$ cat config.mk
export PLATFORM = asap7
export DESIGN_NAME = logic_circuit
export DESIGN_NICKNAME = d
export VERILOG_FILES = /design/src/rtl/logic_circuit.sv
export SDC_FILE = /design/constraint.sdc
export NUM_CORES = 1
export LEC_CHECK = 0
export BUFFER_PORTS_ARGS = -buffer_cell BUFx2_ASAP7_75t_R
export CAP_MARGIN = 20
export CORE_MARGIN = 2
export CORE_UTILIZATION = 40
export CORNER = TC
export DETAILED_ROUTE_END_ITERATION = 8
export GPL_TIMING_DRIVEN = 1
export PLACE_DENSITY = 0.63
export SLEW_MARGIN = 30
export SYNTH_ARGS = -nofsm -noshare
export SYNTH_HDL_FRONTEND = slang
export SYNTH_SLANG_ARGS = --single-unit
$ cat constraint.sdc
# times in ps, capacitances in fF
create_clock -name clk -period 310 [get_ports clk]
set_clock_uncertainty 5 [all_clocks]
set_input_delay 46.5 -clock clk [delete_from_list [all_inputs] [get_ports clk]]
set_output_delay 46.5 -clock clk [all_outputs]
set_load 3 [all_outputs]
$ cat src/rtl/logic_circuit.sv
// Registered one-bit carry/sum cell for carry-lookahead slices.
// Carry-out uses the externally supplied generate/propagate terms as-is; a separate
// flag reports when those terms disagree with the operand bits. A saturating counter
// tracks how many samples produced a carry-out.
module logic_circuit #(
  parameter int unsigned CNT_W = 8
) (
  input  logic             clk,
  input  logic             rst,
  input  logic             en,
  input  logic             A,
  input  logic             B,
  input  logic             C,
  input  logic             G,
  input  logic             P,
  output logic             X,
  output logic             Y,
  output logic             valid,
  output logic             pg_err,
  output logic [CNT_W-1:0] carry_cnt
);

  localparam logic [CNT_W-1:0] CntMax = {CNT_W{1'b1}};

  logic             x_n;
  logic             y_n;
  logic             err_n;
  logic             cnt_inc;

  logic             x_q;
  logic             y_q;
  logic             valid_q;
  logic             pg_err_q;
  logic [CNT_W-1:0] carry_cnt_q;
  logic [CNT_W-1:0] carry_cnt_d;

  // Next-state terms; G/P are trusted for X even when inconsistent with A/B.
  always_comb begin
    x_n         = G | (P & C);
    y_n         = A ^ B ^ C;
    err_n       = (G != (A & B)) | (P != (A | B));
    cnt_inc     = en & x_n & (carry_cnt_q != CntMax);
    carry_cnt_d = carry_cnt_q;
    if (cnt_inc) begin
      carry_cnt_d = carry_cnt_q + 1'b1;
    end
  end

  // Output registers: capture on enable, hold otherwise; valid pulses one cycle per sample.
  always_ff @(posedge clk or posedge rst) begin
    if (rst) begin
      x_q         <= 1'b0;
      y_q         <= 1'b0;
      valid_q     <= 1'b0;
      pg_err_q    <= 1'b0;
      carry_cnt_q <= '0;
    end else begin
      valid_q     <= en;
      carry_cnt_q <= carry_cnt_d;
      if (en) begin
        x_q      <= x_n;
        y_q      <= y_n;
        pg_err_q <= err_n;
      end
    end
  end

  assign X         = x_q;
  assign Y         = y_q;
  assign valid     = valid_q;
  assign pg_err    = pg_err_q;
  assign carry_cnt = carry_cnt_q;

endmodule

==> results.sh, run 1 <==
export IMPL_status="completed"
export IMPL_clockBufferDepth=2
export IMPL_synthTopCellsByArea="DFFASRHQNx1 49%, INVx1 7.5%, OAI21x1 7.5%, XNOR2x2 6.9%, OR3x1 3.8%"
export IMPL_path_delay_family="simple AND/OR/NAND/NOR gates"
export IMPL_rows=17
export IMPL_fmax_mhz=4012
export IMPL_hold_viol=0
export IMPL_crit_buf_inv=0
export IMPL_path_cells="OR4x1 > OR3x2 > OR3x1 > XNOR2x1"
export IMPL_place_ws_ps=58.31
export IMPL_synthXorXnorAreaFrac_pct=8.750
export IMPL_wl_per_cell_um=1.293
export IMPL_fin_util_pct=56.55
export IMPL_grt_usage_pct=3.048
export IMPL_synth_comb_area_leader="simple AND/OR/NAND/NOR gates"
export IMPL_die_y_um=8.829
export IMPL_clock_latency_ps=39
export IMPL_cp_required_ps=326
export IMPL_initial_core_util_pct=42.78
export IMPL_drtPass1Iterations=2
export IMPL_hold_slack_ps=11.80
export IMPL_finalCritPeriodShare_pct=80.40
export IMPL_critPathKind="register to register"
export IMPL_core_area_um2=21.81
export IMPL_fp_dieW_um=8.829
export IMPL_post_synth_top_area_fraction_pct=48.75
export IMPL_route_detailed_drc=0
export IMPL_path_max_fanout=6
export IMPL_grt_pass1_wl_um=293
export IMPL_postRouteWirelength_um=172
export IMPL_timing_reg2reg_setup_slack_ps=61
export IMPL_postCtsSetupBuffers=0
export IMPL_cp_end_kind="register"
export IMPL_cpPeakStageDelay_ps=77
export IMPL_tightestPinTransition_ps=99.29
export IMPL_gp_congestion=0.4762
export IMPL_vdd_drop_max_mv=5.474
export IMPL_synth_simple_area_share_pct=17.66
export IMPL_ys_ff_latch=12
export IMPL_grt_overflow=0
export IMPL_n_antenna_cell=0
export IMPL_cap_violations=0
export IMPL_cts_root_buf="BUFx2"
export IMPL_die_area_um2=77.95
export IMPL_rsz0062_at_grt="no"
export IMPL_synth_seq_area_share_pct=48.75
export IMPL_yosysTopAreaCell="DFFASRHQNx1"
export IMPL_vias_per_cell=4.662
export IMPL_max_slew_margin_rel_pct=68.97
export IMPL_pin_count=20
export IMPL_startpoint_type="register"
export IMPL_top_usage_layer="M2"
export IMPL_drtAntennaViolNets=0
export IMPL_nets=109
export IMPL_grt_max_degree=13
export IMPL_path_clk_slew_ps=21
export IMPL_yosysUniqueCellTypes=19
export IMPL_finalCriticalPeriod_ps=249.2
export IMPL_drt_iter0_markers=9
export IMPL_p_per_area_nw_per_um2=16200
export IMPL_netlist_instances=67
export IMPL_cp_slowest_cell="DFFASRHQNx1"
export IMPL_syn_area_um2=9.331
export IMPL_critPathArrivalTime_ps=266
export IMPL_slew_violations=0
export IMPL_synth_adder_area_share_pct=0
export IMPL_postCtsResizedCells=0
export IMPL_setup_viol=0
export IMPL_setup_tns_ps=0
export IMPL_grt_util_m4_pct=1.468
export IMPL_grt_pass1_vias=627
export IMPL_gr_usage_m3_pct=4.945
export IMPL_grt_m2_usage_pct=6.095
export IMPL_dpl_hpwl_um=149.1
export IMPL_synth_compound_area_share_pct=16.09
export IMPL_area_growth_pct=32.19
export IMPL_leakagePower_uw=0.007515
export IMPL_cts_inserted_buffers=3
export IMPL_clock_sinks=12
export IMPL_num_vias=620
export IMPL_io_buffers=19
export IMPL_yosys_warnings=1
export IMPL_cts_hold_fix_buffers=0
export IMPL_drive_above_1_share_pct=36.36
export IMPL_syn_area_per_cell_um2=0.1393
export IMPL_cts_htree_levels=1
export IMPL_cts_tree="done"
export IMPL_hp_class="input pin to register"
export IMPL_fin_ws_ps=60.75
cell families after synthesis:
logic type                after synthesis
other                                   1
AOI/OAI and AO/OA                      14
and+or+nand+nor                        18
DFF                                    12
xor gates and xnor gates                5
buffers and inverters                  17
power breakdown:
group	switching, uW	total (uW)	internal (uW)	leakage, uW
sequential	18.0	83.4	65.4	0.00225
combinational	47.5	93.0	45.5	0.00506
clock	13.4	23.4	9.99	0.000205
total	78.9	200	121	0.00751
area by class of cell:
| class | instances | area, um^2 |
|---|---|---|
| Multi-Input combinational cell | 37 | 3.966 |
| Timing Repair Buffer | 19 | 1.385 |
| Tie cell | 12 | 0.5249 |
| Sequential cell | 12 | 4.549 |
| Clock buffer | 3 | 0.2187 |
| Inverter | 16 | 0.6998 |
| Tap cell | 34 | 0.9914 |
| Fill cell | 129 | 9.477 |
routing by layer:
metal  wire (um)  part of all wire (%)  vias to the layer above
M3            69                    40                       30
M6             0                     0                        0
M4            18                    10                       11
M5            16                   9.3                        0
M1             -                     -                      262
M7             0                     0                        -
M2            67                    39                      317
worst register-to-register path: cells and delay by family (launching register included):
kind                      cells  stage delay [ps]
xor gates and xnor gates      1               14
DFF                           1               77
and+or+nand+nor               3              135
placed cells by master, fill, tap and decap left out:
| cell | count |
|---|---|
| AOI21x1 | 1 |
| OR3x1 | 4 |
| OR5x1 | 1 |
| TIEHIx1 | 12 |
| AO21x1 | 3 |
| OR4x1 | 2 |
| OA21x2 | 3 |
| AND2x2 | 2 |
| INVx1 | 16 |
| NOR2x1 | 2 |
| OR3x2 | 1 |
| DFFASRHQNx1 | 12 |
| OAI21x1 | 6 |
| XNOR2x1 | 1 |
| OR2x2 | 3 |
| XNOR2x2 | 4 |
| NAND2x1 | 3 |
| BUFx2 | 22 |
| OA211x2 | 1 |
flip-flops by register name (all words and copies together), names as in the netlist:
signal	count
X	1
Y	1
carry_cnt	8
pg_err	1
valid	1
final timing paths:
kind                              start           end  cells after the start
hold reg to reg                       X             X                      1
max in group asynchronous           rst  carry_cnt[5]                      2
hold / removal                       en         valid                      1
setup / recovery           carry_cnt[1]  carry_cnt[5]                      4
min in group asynchronous           rst             Y                      2
setup reg to reg           carry_cnt[1]  carry_cnt[5]                      4
stage by stage:
stage,cells,area (um^2),total power (uW)
finish,133,12.33,199.8
global route,133,12.33,209.7
CTS,133,12.33,202.1
detailed placement,130,12.12,179.3
global placement,130,12.12,178.3
floorplan,78,9.812,153.1
synthesized netlist by cell type:
library cell / n
AND2x2: 2
AO21x1: 3
AOI21x1: 1
BUFx2: 1
DFFASRHQNx1: 12
INVx1: 16
NAND2x1: 3
NOR2x1: 2
OA211x2: 1
OA21x2: 3
OAI21x1: 6
OR2x2: 3
OR3x1: 4
OR3x2: 1
OR4x1: 2
OR5x1: 1
TIEHIx1: 1
XNOR2x1: 1
XNOR2x2: 4
(Power assumes the default switching activity.)
==> inputs of run 2 (changes only) <==
Clock period 310 ps to 240 ps, I/O delays scaled along.
==> run 2 against run 1 <==
  * Cell count is 6.8% higher
  * First-iteration DRC count is 140% higher
  * Largest power group unchanged
  * Fmax is 5.9% higher
==> results.sh, run 2 (same netlist as run 1, synthesis figures left out) <==
export IMPL_cpPeakStageDelay_ps=74
export IMPL_clock_latency_ps=41
export IMPL_cts_inserted_buffers=3
export IMPL_path_clk_slew_ps=23
export IMPL_grt_usage_pct=3.104
export IMPL_grt_m2_usage_pct=6.158
export IMPL_initial_core_util_pct=42.78
export IMPL_tightestPinTransition_ps=101.3
export IMPL_instances_no_fill=142
export IMPL_final_common_cell="BUFx2"
export IMPL_cts_htree_levels=1
export IMPL_rr_endpoint="carry_cnt[5]"
export IMPL_slew_violations=0
export IMPL_r2r_start="carry_cnt[2]"
export IMPL_finalCriticalPeriod_ps=235.5
export IMPL_place_area_um2=12.64
export IMPL_area_growth_pct=41.41
export IMPL_dpl_hpwl_um=154.5
export IMPL_timing_reg2reg_setup_slack_ps=5
export IMPL_worstRegToRegCells=4
export IMPL_dp_cells=136
export IMPL_path_cells="OR4x1 > OR3x2 > OR3x1 > XNOR2x1"
export IMPL_rows=17
export IMPL_io_buffers=19
export IMPL_pin_count=20
export IMPL_drt_iter0_markers=22
export IMPL_vias_per_cell=4.845
export IMPL_clockBufferDepth=2
export IMPL_nets=117
export IMPL_setup_viol=0
export IMPL_n_antenna_cell=0
export IMPL_die_y_um=8.829
export IMPL_core_area_um2=21.81
export IMPL_fp_dieW_um=8.829
export IMPL_cp_required_ps=258
export IMPL_leakagePower_uw=0.008778
export IMPL_top_usage_layer="M2"
export IMPL_crit_buf_inv=0
export IMPL_route_detailed_drc=0
export IMPL_cp_end_kind="register"
export IMPL_path_delay_family="simple AND/OR/NAND/NOR gates"
export IMPL_die_area_um2=77.95
export IMPL_m3_wirelength_um=85
export IMPL_grt_pass1_wl_um=304
export IMPL_postCtsResizedCells=0
export IMPL_grt_overflow=0
export IMPL_rsz0062_at_grt="yes"
export IMPL_hold_slack_ps=8.843
export IMPL_finalCritPeriodShare_pct=98.11
export IMPL_num_vias=688
export IMPL_postRouteWirelength_um=180
export IMPL_path_max_fanout=5
export IMPL_cp_slowest_cell="DFFASRHQNx1"
export IMPL_grt_pass1_vias=665
export IMPL_critPathKind="register to register"
export IMPL_max_slew_margin_rel_pct=68.34
export IMPL_hp_class="input pin to asynchronous set/reset pin"
export IMPL_grt_max_degree=13
export IMPL_startpoint_type="register"
export IMPL_grt_util_m4_pct=1.940
export IMPL_gr_usage_m3_pct=5.657
export IMPL_largest_register_ffs=8
export IMPL_m2_length_um=62
export IMPL_fmax_mhz=4247
export IMPL_drtPass1Iterations=2
export IMPL_mostFrequentLayoutCells="23 x BUFx2, 16 x INVx1, 12 x DFFASRHQNx1, 12 x TIEHIx1, 7 x BUFx3"
export IMPL_cts_root_buf="BUFx2"
export IMPL_hold_viol=0
export IMPL_drtAntennaViolNets=0
export IMPL_cap_violations=0
export IMPL_vdd_drop_max_mv=8.053
export IMPL_critPathArrivalTime_ps=254
export IMPL_wl_per_cell_um=1.268
export IMPL_fin_area_um2=13.19
export IMPL_clock_sinks=12
export IMPL_gp_congestion=0.5091
export IMPL_wl_m4_um=23
export IMPL_drive_above_1_share_pct=41.67
export IMPL_status="completed"
export IMPL_p_per_area_nw_per_um2=22260
export IMPL_cts_tree="done"
==> run 2: cell types whose count changed in the layout (fill, tap and decap cells not counted), sizes merged <==
cell,previous run,this run
BUF,22,31
==> run 2: worst max path at each step <==
| stage | startpoint | end | slack [ps] | cells after the start |
|---|---|---|---|---|
| 6_report | carry_cnt[2] | carry_cnt[5] | 5 | 4 |
| 5_1_grt | carry_cnt[2] | carry_cnt[5] | -2 | 4 |
| 4_1_cts | carry_cnt[2] | carry_cnt[5] | 3 | 4 |
| 3_5_place_dp | carry_cnt[2] | carry_cnt[5] | 2 | 4 |
| 3_3_place_gp | carry_cnt[2] | carry_cnt[5] | 5 | 4 |
| 2_1_floorplan | carry_cnt[1] | carry_cnt[5] | -3 | 4 |
==> run 2: power by group <==
part           switching, uW  total (uW)  internal [uW]
registers               13.4        97.8           84.3
clock network           18.9        45.5           26.6
logic                   75.1         150           75.3
==> run 2: metal layers <==
layer  up-vias  part of all wire (%)
M4          15                    13
M7           -                     0
M6           0                     0
M1         278                     -
M2         346                    34
M3          49                    47
M5           0                   4.4
==> run 2: repair_timing <==
item	in CTS	in global routing
endpoints found under the hold margin	1	0
hold buffers	1	0
endpoints found under the setup margin	0	2
setup buffers	0	1
==> run 2: per-stage QoR <==
step | total power (uW) | setup TNS, ps | setup slack, ps | util, %
after floorplan | 197.7 | -3.034 | -3.034 | -
after global placement | 250.0 | 0 | 4.669 | 57.95
after detailed placement | 251.2 | 0 | 2.434 | 57.95
after CTS | 296.5 | 0 | 2.905 | 60.09
after global routing | 307.7 | -3.433 | -1.925 | 60.49
final | 293.7 | 0 | 4.537 | 60.49
==> run 2: final cells by class <==
| cell class | instances | area (um^2) |
|---|---|---|
| fillers | 148 | 8.617 |
| inverters | 16 | 0.6998 |
| tie cells | 12 | 0.5249 |
| multi-input cells | 37 | 3.966 |
| well taps | 34 | 0.9914 |
| flip-flops and latches | 12 | 4.549 |
| clock buffers | 4 | 0.3937 |
| repair buffers | 27 | 2.070 |
